$ cat config.mk
export PLATFORM = asap7
export DESIGN_NAME = ov7670_stream_gen
export DESIGN_NICKNAME = d
export VERILOG_FILES = /design/src/rtl/ov7670_stream_pkg.sv /design/src/rtl/stream_pattern_gen.sv /design/src/rtl/ov7670_stream_gen.sv
export SDC_FILE = /design/constraint.sdc
export NUM_CORES = 1
export LEC_CHECK = 0
export BUFFER_PORTS_ARGS = -buffer_cell BUFx2_ASAP7_75t_R
export CAP_MARGIN = 20
export CORE_MARGIN = 1
export CORE_UTILIZATION = 45
export CORNER = BC
export CTS_CLUSTER_SIZE = 8
export DETAILED_ROUTE_END_ITERATION = 8
export HOLD_SLACK_MARGIN = 10.0
export PLACE_DENSITY_LB_ADDON = 0.05
export RECOVER_POWER = 100
export SKIP_LAST_GASP = 1
export SLEW_MARGIN = 40
export SYNTH_ARGS = -nofsm -noshare
export SYNTH_HDL_FRONTEND = slang
export SYNTH_SLANG_ARGS = --single-unit
$ cat constraint.sdc
# times in ps, capacitances in fF
create_clock -name clk -period 660 [get_ports clk]
set_clock_uncertainty 10 [all_clocks]
set_input_delay 66 -clock clk [delete_from_list [all_inputs] [get_ports clk]]
set_output_delay 66 -clock clk [all_outputs]
set_load 2 [all_outputs]
$ cat src/rtl/ov7670_stream_pkg.sv
// rtl/ov7670_stream_pkg.sv - shared types and constants for the OV7670 stream generator
// Contents: frame state enum, test-pattern select codes, colour-bar RGB565 table.
`timescale 1ns/1ps
package ov7670_stream_pkg;

    typedef enum logic [2:0] {
        IDLE,
        VSYNC,
        VBP,
        ACTIVE,
        VFP
    } state_t;

    typedef enum logic [1:0] {
        PAT_BARS     = 2'd0,
        PAT_GRADIENT = 2'd1,
        PAT_SOLID    = 2'd2,
        PAT_CHECKER  = 2'd3
    } pattern_t;

    // Left-to-right bar colours: white, yellow, cyan, green, magenta, red, blue, black.
    localparam logic [15:0] BAR_COLORS [8] = '{
        16'hFFFF, 16'hFFE0, 16'h07FF, 16'h07E0,
        16'hF81F, 16'hF800, 16'h001F, 16'h0000
    };

endpackage

$ cat src/rtl/stream_pattern_gen.sv
// rtl/stream_pattern_gen.sv - combinational RGB565 test-pattern lookup for one pixel
// Ports: x/y pixel position, frame_odd frame parity, sel/solid latched pattern
// settings, rgb resulting RGB565 pixel.
`timescale 1ns/1ps
module stream_pattern_gen
    import ov7670_stream_pkg::*;
#(
    parameter int IMG_WIDTH = 160,
    parameter int X_W       = 8
) (
    input  logic [X_W-1:0] x,
    input  logic [5:0]     y,
    input  logic           frame_odd,
    input  pattern_t       sel,
    input  logic [15:0]    solid,
    output logic [15:0]    rgb
);

    logic [2:0] bar;
    logic       checker_on;

    always_comb begin
        bar        = 3'((32'(x) * 32'd8) / 32'(IMG_WIDTH));
        // Checker squares are 8x8 pixels and swap phase every frame.
        checker_on = 1'(x >> 3) ^ y[3] ^ frame_odd;
        case (sel)
            PAT_BARS:     rgb = BAR_COLORS[bar];
            PAT_GRADIENT: rgb = {5'(x), y, 5'(x)};
            PAT_SOLID:    rgb = solid;
            default:      rgb = checker_on ? 16'hFFFF : 16'h0000;
        endcase
    end

endmodule

$ cat src/rtl/ov7670_stream_gen.sv
// rtl/ov7670_stream_gen.sv - synthetic OV7670 RGB565 camera stream transmitter
// Ports: clk/reset (async, active-high), enable frame start gate, pattern_sel and
// solid_color pattern config, cam_pclk/cam_vsync/cam_href/cam_data camera bus,
// frame_done end-of-frame pulse, busy frame in progress.
`timescale 1ns/1ps
module ov7670_stream_gen
    import ov7670_stream_pkg::*;
#(
    parameter int IMG_WIDTH    = 160,
    parameter int IMG_HEIGHT   = 120,
    parameter int VSYNC_LINES  = 3,
    parameter int VBP_LINES    = 17,
    parameter int VFP_LINES    = 10,
    parameter int HBLANK_BYTES = 144
) (
    input  logic        clk,
    input  logic        reset,
    input  logic        enable,
    input  logic [1:0]  pattern_sel,
    input  logic [15:0] solid_color,
    output logic        cam_pclk,
    output logic        cam_vsync,
    output logic        cam_href,
    output logic [7:0]  cam_data,
    output logic        frame_done,
    output logic        busy
);

    localparam int LINE_BYTES = 2 * IMG_WIDTH + HBLANK_BYTES;
    localparam int BYTE_W     = $clog2(LINE_BYTES);
    localparam int MAX_A      = (VSYNC_LINES > VBP_LINES) ? VSYNC_LINES : VBP_LINES;
    localparam int MAX_B      = (IMG_HEIGHT > VFP_LINES) ? IMG_HEIGHT : VFP_LINES;
    localparam int MAX_LINES  = (MAX_A > MAX_B) ? MAX_A : MAX_B;
    localparam int LINE_W     = (MAX_LINES > 1) ? $clog2(MAX_LINES) : 1;

    state_t              state, nxt_state;
    logic [BYTE_W-1:0]   byte_cnt, nxt_byte;
    logic [LINE_W-1:0]   line_cnt, nxt_line;
    logic [7:0]          frame_cnt;
    pattern_t            lat_sel;
    logic [15:0]         lat_solid;
    logic                frame_end;
    logic                frame_start;
    logic                nxt_href;
    logic [15:0]         rgb;

    function automatic logic [LINE_W-1:0] last_line(input state_t s);
        case (s)
            VSYNC:   return LINE_W'(VSYNC_LINES - 1);
            VBP:     return LINE_W'(VBP_LINES - 1);
            ACTIVE:  return LINE_W'(IMG_HEIGHT - 1);
            default: return LINE_W'(VFP_LINES - 1);
        endcase
    endfunction

    // Position of the byte slot that begins at the next slot edge.
    always_comb begin
        nxt_state = state;
        nxt_byte  = byte_cnt;
        nxt_line  = line_cnt;
        frame_end = 1'b0;
        if (state == IDLE) begin
            if (enable) begin
                nxt_state = VSYNC;
                nxt_byte  = '0;
                nxt_line  = '0;
            end
        end else if (byte_cnt == BYTE_W'(LINE_BYTES - 1)) begin
            nxt_byte = '0;
            if (line_cnt == last_line(state)) begin
                nxt_line = '0;
                case (state)
                    VSYNC:  nxt_state = VBP;
                    VBP:    nxt_state = ACTIVE;
                    ACTIVE: nxt_state = VFP;
                    default: begin
                        frame_end = 1'b1;
                        nxt_state = enable ? VSYNC : IDLE;
                    end
                endcase
            end else begin
                nxt_line = line_cnt + LINE_W'(1);
            end
        end else begin
            nxt_byte = byte_cnt + BYTE_W'(1);
        end
        frame_start = (nxt_state == VSYNC) && ((state == IDLE) || frame_end);
        nxt_href    = (nxt_state == ACTIVE) && (nxt_byte < BYTE_W'(2 * IMG_WIDTH));
    end

    stream_pattern_gen #(
        .IMG_WIDTH (IMG_WIDTH),
        .X_W       (BYTE_W - 1)
    ) u_pattern (
        .x         (nxt_byte[BYTE_W-1:1]),
        .y         (6'(nxt_line)),
        .frame_odd (frame_cnt[0]),
        .sel       (lat_sel),
        .solid     (lat_solid),
        .rgb       (rgb)
    );

    always_ff @(posedge clk or posedge reset) begin
        if (reset) begin
            state      <= IDLE;
            byte_cnt   <= '0;
            line_cnt   <= '0;
            frame_cnt  <= '0;
            lat_sel    <= PAT_BARS;
            lat_solid  <= '0;
            cam_pclk   <= 1'b0;
            cam_vsync  <= 1'b0;
            cam_href   <= 1'b0;
            cam_data   <= '0;
            frame_done <= 1'b0;
            busy       <= 1'b0;
        end else begin
            cam_pclk   <= ~cam_pclk;
            frame_done <= 1'b0;
            // Slot edge: pclk falls, so the new byte is settled before the receiver's rising edge.
            if (cam_pclk) begin
                state     <= nxt_state;
                byte_cnt  <= nxt_byte;
                line_cnt  <= nxt_line;
                cam_vsync <= (nxt_state == VSYNC);
                cam_href  <= nxt_href;
                cam_data  <= nxt_href ? (nxt_byte[0] ? rgb[7:0] : rgb[15:8]) : 8'd0;
                busy      <= (nxt_state != IDLE);
                if (frame_end) begin
                    frame_done <= 1'b1;
                    frame_cnt  <= frame_cnt + 8'd1;
                end
                if (frame_start) begin
                    lat_sel   <= pattern_t'(pattern_sel);
                    lat_solid <= solid_color;
                end
            end
        end
    end

endmodule
==> results of run 1 <==
[state kept, by name (all words and copies together), names as in the netlist]
name / flops
line_cnt: 7
lat_solid: 16
frame_cnt: 1
cam_href: 1
byte_cnt: 9
lat_sel: 2
frame_done: 1
cam_data: 8
state: 3
cam_pclk: 1
cam_vsync: 1
busy: 1
[kinds of logic after synthesis]
family / Yosys count
compound gates: 134
xor+xnor: 7
buf+inv: 65
flops: 51
other cells: 1
simple gates: 148
[cell usage after synthesis, drive strengths merged (13+ instances only)]
library cell,number,area (um^2)
OAI21,15,1.750
AND3,13,1.137
NOR2,13,1.137
DFFASRHQN,51,19.33
BUF,27,2.333
OA21,35,3.572
NAND2,36,3.149
AO21,27,2.362
OR4,16,1.633
AND2,13,1.137
OR3,32,2.887
INV,38,1.662
[layout by cell type (no fill, tap or decap), types with 2 or more instances in the layout]
cell type / netlist / layout
OAI22x1: 7 / 7
INVx1: 38 / 38
OA22x2: 5 / 5
XNOR2x2: 3 / 3
XOR2x2: 3 / 3
OA21x2: 35 / 35
AO22x1: 4 / 4
NOR2x1: 13 / 13
BUFx4: 0 / 5
OR2x4: 2 / 2
AO211x2: 2 / 2
AO21x1: 27 / 27
OR3x4: 2 / 2
AO32x1: 6 / 6
NOR3x1: 2 / 2
NAND3x1: 4 / 4
OAI21x1: 15 / 15
AND5x1: 1 / 2
OA211x2: 7 / 7
AOI21x1: 5 / 5
AO31x2: 3 / 3
AND3x1: 13 / 13
NAND2x1: 36 / 36
AO221x1: 4 / 4
OA31x2: 2 / 2
AOI211x1: 3 / 3
OR4x1: 16 / 16
AND2x2: 13 / 13
AOI221x1: 2 / 2
TIEHIx1: 1 / 51
DFFASRHQNx1: 51 / 51
OR3x1: 30 / 30
BUFx2: 18 / 34
AND4x1: 3 / 4
OR5x1: 2 / 3
OR2x2: 8 / 8
AO32x2: 4 / 4
[through the flow]
| step | hold slack [ps] | setup WS [ps] | cells |
|---|---|---|---|
| after floorplan | 20.71 | 305.0 | 456 |
| after detailed placement | 35.26 | 253.3 | 543 |
| final | 21.62 | 212.9 | 551 |
| after global placement | 35.03 | 235.6 | 543 |
| after CTS | 20.93 | 250.9 | 551 |
| after global routing | 20.08 | 200.3 | 551 |
[critical path: stages (launching register included)]
cell and delay [ps]:
DFFASRHQNx1 71, OR4x1 57, OR5x1 69, AO21x1 29
AO211x2 22, OA21x2 18, OR3x1 98, NAND2x1 29
OA21x2 19
[how the worst max path moves through the flow]
stage	to	slack (ps)	cells past startpoint
after floorplan	cam_data[0]$_DFFE_PP0P_	305	11
after global placement	lat_solid[5]$_DFFE_PP0P_	236	8
after detailed placement	cam_data[4]$_DFFE_PP0P_	253	9
after CTS	cam_data[4]$_DFFE_PP0P_	251	9
after global routing	lat_sel[1]$_DFFE_PP0P_	200	8
final	lat_solid[3]$_DFFE_PP0P_	213	8
[final cells by class]
cell class / instances / share of cell area
repair buffers: 34 / 0.04105
clock inverters: 3 / 0.007969
inverters: 38 / 0.02753
clock buffers: 5 / 0.008452
tie cells: 51 / 0.03695
multi-input cells: 289 / 0.5192
flip-flops and latches: 51 / 0.3202
well taps: 80 / 0.03864
[power groups by stage]
stage               Clock, mW  Sequential (mW)  Combinational [mW]
floorplan                   0            0.140               0.252
global placement            0            0.149               0.260
detailed placement          0            0.149               0.262
finish                 0.0654            0.146               0.261
CTS                    0.0667            0.146               0.263
global route           0.0699            0.148               0.273
[routing by layer]
layer,vias to the layer above,share of wire
M1,1538,-
M2,2336,0.43
M3,184,0.49
M4,20,0.069
M5,0,0.014
M6,0,0
M7,-,0
==> results.py, run 1 <==
metrics = {
    "outcome": {
        "status": "finished, final reports clean",
    },
    "placed_design": {
        "dp_hpwl_um": 855.7,
        "placed_area_um2": 59.62,
        "place.gp.congestion": 0.5366,
        "io_buffers": 33,
    },
    "clock_network": {
        "htree_levels": 2,
        "numCtsBuffers": 5,
        "cts_buffer_depth": 2,
        "clkLatencyLatePin_ps": 46,
        "cts_setup_buffers": 0,
        "clk_pin_slew_ps": 24,
        "cts_root_buf": "BUFx4",
        "cts_sinks": 51,
        "cts_resized": 0,
        "hold_buffers": 0,
        "cts_tree": "done",
    },
    "worst_setup_path": {
        "crit_path_max_fanout": 36,
        "startpoint": "byte_cnt[0]$_DFFE_PP0P_",
        "worst-endpoint-arrival_ps": 470,
        "rrSetupSlack_ps": 213,
        "worstSetupPathType": "reg -> reg",
        "cp.required_ps": 683,
        "r2r-start": "byte_cnt[0]$_DFFE_PP0P_",
        "reg2regPathDepth": 8,
        "critPathLaunchType": "register",
        "r2r-end": "lat_solid[3]$_DFFE_PP0P_",
        "critical_path.endpoint_type": "register",
    },
    "synthesis": {
        "synth_ff_type": "DFFASRHQNx1",
        "synth_comb_area_leader": "compound AO/OA/AOI/OAI gates",
        "yosysWarnings": 1,
        "syn_avg_cell_area_um2": 0.1353,
        "synth-xor-area-share": 0.02071,
        "yosysSeqAreaShare": 0.3520,
        "synth-compound-area-share": 0.2957,
        "synth_cells": 406,
        "async_reset_ff_frac": 1.000,
        "syn-cell-area_um2": 54.92,
        "synth_cell_type_count": 46,
        "synth-seq-cells": 51,
        "synthAdderAreaFrac": 0,
        "synthSimpleGateAreaFrac": 0.2580,
    },
    "route": {
        "m2Wirelength_um": 508,
        "drt-initial-drc-count": 94,
        "wire_per_inst_um": 2.149,
        "antenna_left": 0,
        "m4_length_um": 82,
        "viasPerCell": 7.401,
        "drc": 0,
        "wirelength_mm": 1.184,
        "first_pass_iters": 4,
        "num_vias": 4078,
        "wl_m3_um": 575,
    },
    "timing": {
        "rsz0062_at_grt": "false",
        "max_freq_mhz": 2237,
        "finalSetupViolations": 0,
        "tightest_slew_ps": 225.0,
        "fin_crit_sh": 0.6775,
        "fin_crit_ps": 447.1,
        "final_max_slew_viol_count": 0,
        "slew_headroom": 0.2968,
        "fin_setup_tns_ps": 0,
        "hold_viol": 0,
    },
    "finish": {
        "syn_to_final_growth_pct": 9.928,
        "fillers": 664,
        "regArea_um2": 19.33,
        "diodes": 0,
        "fin_area_um2": 60.38,
        "fin_util": 0.5075,
        "multi_input_area_um2": 31.35,
        "num-nets-final": 491,
        "drive_above_1_share": 0.2845,
    },
    "global_route": {
        "grt_util_m3": 0.1739,
        "grt_use_total": 0.08748,
        "grt_start_max_net_pins": 52,
        "grt_pass1_vias": 3709,
        "overflow": 0,
        "grt_use_m4": 0.01905,
        "use_m2": 0.2197,
        "busiest_layer": "M2",
        "grt_pass1_wl_mm": 1.894,
    },
    "floorplan": {
        "die_y_um": 13.05,
        "rows": 40,
        "die_area_um2": 170.2,
        "start_util": 0.4616,
        "coreArea_um2": 119.0,
        "io_pins": 34,
        "dieWidth_um": 13.05,
    },
    "run": {
        "max_cap_viol_count": 0,
    },
    "power_and_ir_drop": {
        "intPower_uw": 267.6,
        "clockPowerShare": 0.138,
        "p_switching_uw": 204.4,
        "comb_power_share": 0.552,
        "p_seq_frac": 0.309,
        "ir_drop_uv": 3884,
        "p_leak_nw": 32.35,
        "totalPowerFinal_uw": 472.0,
        "p_sw_frac": 0.4330,
        "p_per_area_nw_per_um2": 7818,
    },
    "min_path": {
        "hold_path.class": "in -> reg",
        "whs_path_depth": 2,
        "hold_end": "lat_solid[12]$_DFFE_PP0P_",
        "min_from": "solid_color[12]",
    },
}
No activity file was read; power rests on OpenSTA's default activity.
==> run 2, diff against run 1 <==
==> constraint.sdc (replaced) <==
# times in ps, capacitances in fF
create_clock -name clk -period 395 [get_ports clk]
set_clock_uncertainty 10 [all_clocks]
set_input_delay 39.5 -clock clk [delete_from_list [all_inputs] [get_ports clk]]
set_output_delay 39.5 -clock clk [all_outputs]
set_load 2 [all_outputs]
==> results.py, run 2 (synthesized netlist as in run 1, its figures left out) <==
metrics = {
    "timing": {
        "fin_crit_ps": 374.7,
        "max_freq_mhz": 2669,
        "setup_ws_ps": 20.29,
        "final_max_slew_viol_count": 0,
        "slew_headroom": 0.4724,
        "rsz0062_at_grt": "false",
        "fin_setup_tns_ps": 0,
        "finalSetupViolations": 0,
        "tightest_slew_ps": 168.8,
        "hold_viol": 0,
        "fin_crit_sh": 0.9486,
    },
    "power_and_ir_drop": {
        "totalPowerFinal_uw": 800.9,
        "p_leak_nw": 34.71,
        "ir_drop_uv": 5743,
        "p_per_area_nw_per_um2": 12630,
    },
    "route": {
        "m4_length_um": 87,
        "drt-initial-drc-count": 99,
        "first_pass_iters": 4,
        "viasPerCell": 7.182,
        "num_vias": 4273,
        "wl_m3_um": 605,
        "wirelength_mm": 1.208,
        "wire_per_inst_um": 2.030,
        "m2Wirelength_um": 497,
        "antenna_left": 0,
        "drc": 0,
    },
    "finish": {
        "top_register": "lat_solid",
        "num-nets-final": 535,
        "fillers": 684,
        "diodes": 0,
        "final_common_cell": "BUFx2",
        "final_cell_mix": "BUFx2 (75), DFFASRHQNx1 (51), TIEHIx1 (51)",
        "fin_util": 0.5332,
        "multi_input_area_um2": 31.36,
        "largest_reg_flops": 16,
        "reg_top3": "lat_solid: 16 flops, byte_cnt: 9 flops, cam_data: 8 flops",
        "syn_to_final_growth_pct": 15.50,
        "drive_above_1_share": 0.3476,
        "regArea_um2": 19.33,
        "final_cells": 595,
    },
    "worst_setup_path": {
        "cp_num_buf_inv": 1,
        "cp_slowest_cell": "DFFASRHQNx1",
        "crit_chain": "NAND3x1, BUFx2, AND4x1, OR3x1, OA31x2, AO211x2, AND5x1, OR4x1, AO32x2",
        "critPathLaunchType": "register",
        "cpPeakStageDelay_ps": 77,
        "critical_path.endpoint_type": "register",
        "r2r-start": "state[1]$_DFFE_PP0P_",
        "cp.required_ps": 418,
        "worstSetupPathType": "reg -> reg",
        "startpoint": "state[1]$_DFFE_PP0P_",
        "cp_top_family": "simple AND/OR/NAND/NOR gates",
        "crit_path_max_fanout": 19,
        "worst-endpoint-arrival_ps": 397,
    },
    "clock_network": {
        "cts_sinks": 51,
        "cts_buffer_depth": 2,
        "clk_pin_slew_ps": 23,
        "cts_root_buf": "BUFx4",
        "cts_resized": 0,
        "numCtsBuffers": 5,
        "htree_levels": 2,
        "cts_tree": "done",
        "clkLatencyLatePin_ps": 47,
    },
    "floorplan": {
        "io_pins": 34,
        "coreArea_um2": 119.0,
        "rows": 40,
        "dieWidth_um": 13.05,
        "die_y_um": 13.05,
        "start_util": 0.4616,
        "die_area_um2": 170.2,
    },
    "outcome": {
        "status": "finished, final reports clean",
    },
    "global_route": {
        "grt_start_max_net_pins": 52,
        "grt_pass1_wl_mm": 1.912,
        "grt_use_total": 0.08930,
        "grt_pass1_vias": 3806,
        "overflow": 0,
    },
    "placed_design": {
        "numPlacedInstances": 551,
        "io_buffers": 33,
        "place.gp.congestion": 0.5217,
        "dp_slack_ps": 41.06,
        "dp_hpwl_um": 888.1,
    },
    "run": {
        "max_cap_viol_count": 0,
    },
    "min_path": {
        "hold_path.class": "in -> reg",
        "min_from": "solid_color[12]",
    },
}
-- run 2: final timing paths --
check                                       endpoint  slack, ps  depth (start not counted)
max                          cam_data[4]$_DFFE_PP0P_         20                          9
min                        lat_solid[12]$_DFFE_PP0P_         19                          4
max reg2reg                  cam_data[4]$_DFFE_PP0P_         20                          9
min reg2reg                  byte_cnt[7]$_DFFE_PP0P_         35                          1
max in group asynchronous    cam_data[4]$_DFFE_PP0P_        312                          3
min in group asynchronous     lat_sel[0]$_DFFE_PP0P_         33                          3
-- run 2: tightest hold or removal path: cells and delay by family --
kind	cells	cell delay, ps
compound gates	1	15
buf+inv	3	34
-- run 2: report_power, final --
part	switching [mW]	total (mW)	internal [mW]
Combinational	0.230	0.453	0.223
Clock	0.0711	0.108	0.0364
Sequential	0.0434	0.240	0.197
Total	0.345	0.801	0.456
-- run 2: cell type report --
type                    count  share of cell area
flip-flops and latches     51              0.3048
clock buffers               5            0.008044
inverters                  38             0.02620
well taps                  80             0.03677
repair buffers             78             0.09032
clock inverters             3            0.004367
multi-input cells         289              0.4944
tie cells                  51             0.03516
-- run 2: metrics by stage --
stage	hold slack, ps	cell area, um^2
2_1_floorplan	20.71	57.11
3_3_place_gp	34.64	60.30
3_5_place_dp	35.27	60.30
4_1_cts	17.78	63.71
5_1_grt	17.07	63.44
6_report	18.51	63.44
-- run 2: layer usage --
metal,global-route usage,share of wire,up-vias
M7,0,0,-
M6,0,0,0
M5,0.01893,0.014,0
M4,0.01786,0.072,23
M3,0.1814,0.50,191
M2,0.2175,0.41,2432
M1,-,-,1627
-- run 2: timing repair --
action | CTS | global route
setup buffers | 0 | 0
endpoints found under the hold margin | 18 | 0
hold buffers | 36 | 0
==> run 3, diff against run 2 <==
--- a/config.mk
+++ b/config.mk
@@ -5,6 +5,7 @@
 export SDC_FILE = /design/constraint.sdc
 export NUM_CORES = 1
 export LEC_CHECK = 0
+export ABC_AREA = 1
 export BUFFER_PORTS_ARGS = -buffer_cell BUFx2_ASAP7_75t_R
 export CAP_MARGIN = 20
 export CORE_MARGIN = 1
==> results.py, run 3 <==
metrics = {
    "placed_design": {
        "dp_slack_ps": 44.79,
        "place.gp.congestion": 0.5241,
        "numPlacedInstances": 567,
        "dp_hpwl_um": 810.1,
        "placed_area_um2": 59.68,
        "io_buffers": 33,
    },
    "finish": {
        "final_cell_mix": "BUFx2 (70), INVx1 (56), DFFASRHQNx1 (51), TIEHIx1 (51), NAND2x1 (50)",
        "fin_util": 0.5342,
        "final_cells": 608,
        "reg_top3": "lat_solid: 16 flops, byte_cnt: 9 flops, cam_data: 8 flops",
        "fin_area_um2": 62.62,
        "syn_to_final_growth_pct": 17.03,
        "num-nets-final": 548,
        "largest_reg_flops": 16,
        "fillers": 669,
        "regArea_um2": 19.33,
        "diodes": 0,
        "final_common_cell": "BUFx2",
        "top_register": "lat_solid",
        "multi_input_area_um2": 29.79,
        "drive_above_1_share": 0.2898,
    },
    "timing": {
        "finalSetupViolations": 0,
        "fin_crit_ps": 367.9,
        "slew_headroom": 0.4672,
        "setup_ws_ps": 27.07,
        "rsz0062_at_grt": "false",
        "final_max_slew_viol_count": 0,
        "max_freq_mhz": 2718,
        "fin_setup_tns_ps": 0,
        "tightest_slew_ps": 170.5,
        "fin_crit_sh": 0.9315,
        "hold_viol": 0,
        "holdWs_ps": 17.04,
    },
    "worst_setup_path": {
        "r2r-start": "byte_cnt[0]$_DFFE_PP0P_",
        "worstSetupPathType": "reg -> reg",
        "reg2regPathDepth": 11,
        "rrSetupSlack_ps": 27,
        "worst-endpoint-arrival_ps": 390,
        "cp.required_ps": 417,
        "startpoint": "byte_cnt[0]$_DFFE_PP0P_",
        "cpPeakStageDelay_ps": 59,
        "cp_slowest_cell": "DFFASRHQNx1",
        "endpoint": "lat_solid[9]$_DFFE_PP0P_",
        "crit_chain": "NOR2x1, NAND2x1, INVx3, NAND2x1, NOR2x1, NAND2x2, NOR2x1, AO21x1, AND3x4, NAND2x2, OA21x2",
        "crit_path_max_fanout": 33,
        "critPathLaunchType": "register",
        "critical_path.endpoint_type": "register",
        "cp_common_cell": "NOR2x1",
        "r2r-end": "lat_solid[9]$_DFFE_PP0P_",
    },
    "global_route": {
        "grt_pass1_vias": 3763,
        "grt_use_total": 0.08212,
        "grt_start_max_net_pins": 52,
        "overflow": 0,
        "grt_pass1_wl_mm": 1.779,
    },
    "synthesis": {
        "syn_avg_cell_area_um2": 0.1299,
        "yosysMostFrequentCell": "INVx1",
        "synth_top_area_cell": "DFFASRHQNx1",
        "synthTopCellsByArea": "DFFASRHQNx1 (36%), NAND2x1 (7.7%), OAI21x1 (6.1%)",
        "syn-cell-area_um2": 53.51,
        "synth_common_cells": "INVx1 (55), DFFASRHQNx1 (51), NAND2x1 (47)",
        "async_reset_ff_frac": 1.000,
        "yosysSeqAreaShare": 0.3613,
        "synth_top_area_frac": 0.3613,
        "synth-seq-cells": 51,
        "synth_cell_type_count": 38,
        "synth_ff_type": "DFFASRHQNx1",
        "yosysWarnings": 1,
        "synth_cells": 412,
    },
    "min_path": {
        "hold_path.class": "in -> reg",
        "min_from": "solid_color[10]",
    },
    "clock_network": {
        "clk_pin_slew_ps": 22,
        "cts_setup_buffers": 0,
        "clkLatencyLatePin_ps": 44,
        "cts_buffer_depth": 2,
        "numCtsBuffers": 5,
        "cts_tree": "done",
        "cts_sinks": 51,
        "cts_resized": 0,
        "htree_levels": 2,
        "cts_root_buf": "BUFx4",
        "hold_buffers": 33,
    },
    "power_and_ir_drop": {
        "p_per_area_nw_per_um2": 13870,
        "totalPowerFinal_uw": 868.5,
        "ir_drop_uv": 4828,
        "p_leak_nw": 32.46,
    },
    "route": {
        "wirelength_mm": 1.060,
        "antenna_left": 0,
        "viasPerCell": 6.382,
        "num_vias": 3880,
        "drc": 0,
        "drt-initial-drc-count": 69,
        "wire_per_inst_um": 1.743,
        "first_pass_iters": 4,
    },
    "floorplan": {
        "coreArea_um2": 117.2,
        "rows": 40,
        "io_pins": 34,
        "start_util": 0.4565,
        "dieWidth_um": 12.90,
        "die_area_um2": 166.5,
        "die_y_um": 12.90,
    },
    "run": {
        "max_cap_viol_count": 0,
    },
    "outcome": {
        "status": "finished, final reports clean",
    },
}
[run 3: changes by cell type after synthesis, sizes merged, moves of 8 or more]
cell and change:
XOR2 +14, OR2 -8, NOR2 +26, NAND2 +18
INV +25, AOI21 +18, BUF -15, OA21 -16
OR3 -32, OR4 -13, OAI21 +13
[run 3: cell families after synthesis]
kind of cell / share of synthesized area
flops: 0.3613
other cells: 0.0008174
xor+xnor: 0.05422
buf+inv: 0.07629
simple gates: 0.2477
compound gates: 0.2597
[run 3: worst min path at each step]
stage | endpoint | slack (ps) | cells after the start
3_3_place_gp | cam_data[6]$_DFFE_PP0P_ | 29 | 1
4_1_cts | lat_sel[0]$_DFFE_PP0P_ | 16 | 4
3_5_place_dp | cam_href$_DFFE_PP0P_ | 29 | 1
6_report | lat_solid[10]$_DFFE_PP0P_ | 17 | 4
2_1_floorplan | cam_pclk$_DFF_PP0_ | 26 | 0
5_1_grt | lat_solid[10]$_DFFE_PP0P_ | 14 | 4
[run 3: critical path, delay by kind of cell (launching register included)]
family                 cells  cell delay, ps
and+or+nand+nor            8             206
DFF                        1              59
AOI/OAI and AO/OA          2              55
buffers and inverters      1               9
[run 3: cell type report]
type	count	share of cell area
inverter	63	0.04657
multi-input combinational	285	0.4757
sequential	51	0.3087
clock inverter	2	0.002794
tap	80	0.03725
timing repair buffer	70	0.08149
clock buffer	6	0.01187
tie	51	0.03562
[run 3: layer usage]
layer / up-vias / routed length (um) / share of wire / track usage
M1: 1550 / - / - / -
M2: 2139 / 417 / 0.39 / 0.1830
M3: 159 / 550 / 0.52 / 0.1780
M4: 32 / 64 / 0.060 / 0.01732
M5: 0 / 28 / 0.026 / 0.02062
M6: 0 / 0 / 0 / 0
M7: - / 0 / 0 / 0
[run 3: power by group]
group	switching [mW]	internal [mW]	total (mW)
clock	0.0668	0.0512	0.118
combinational	0.267	0.221	0.488
sequential	0.0447	0.218	0.262
total	0.379	0.490	0.869
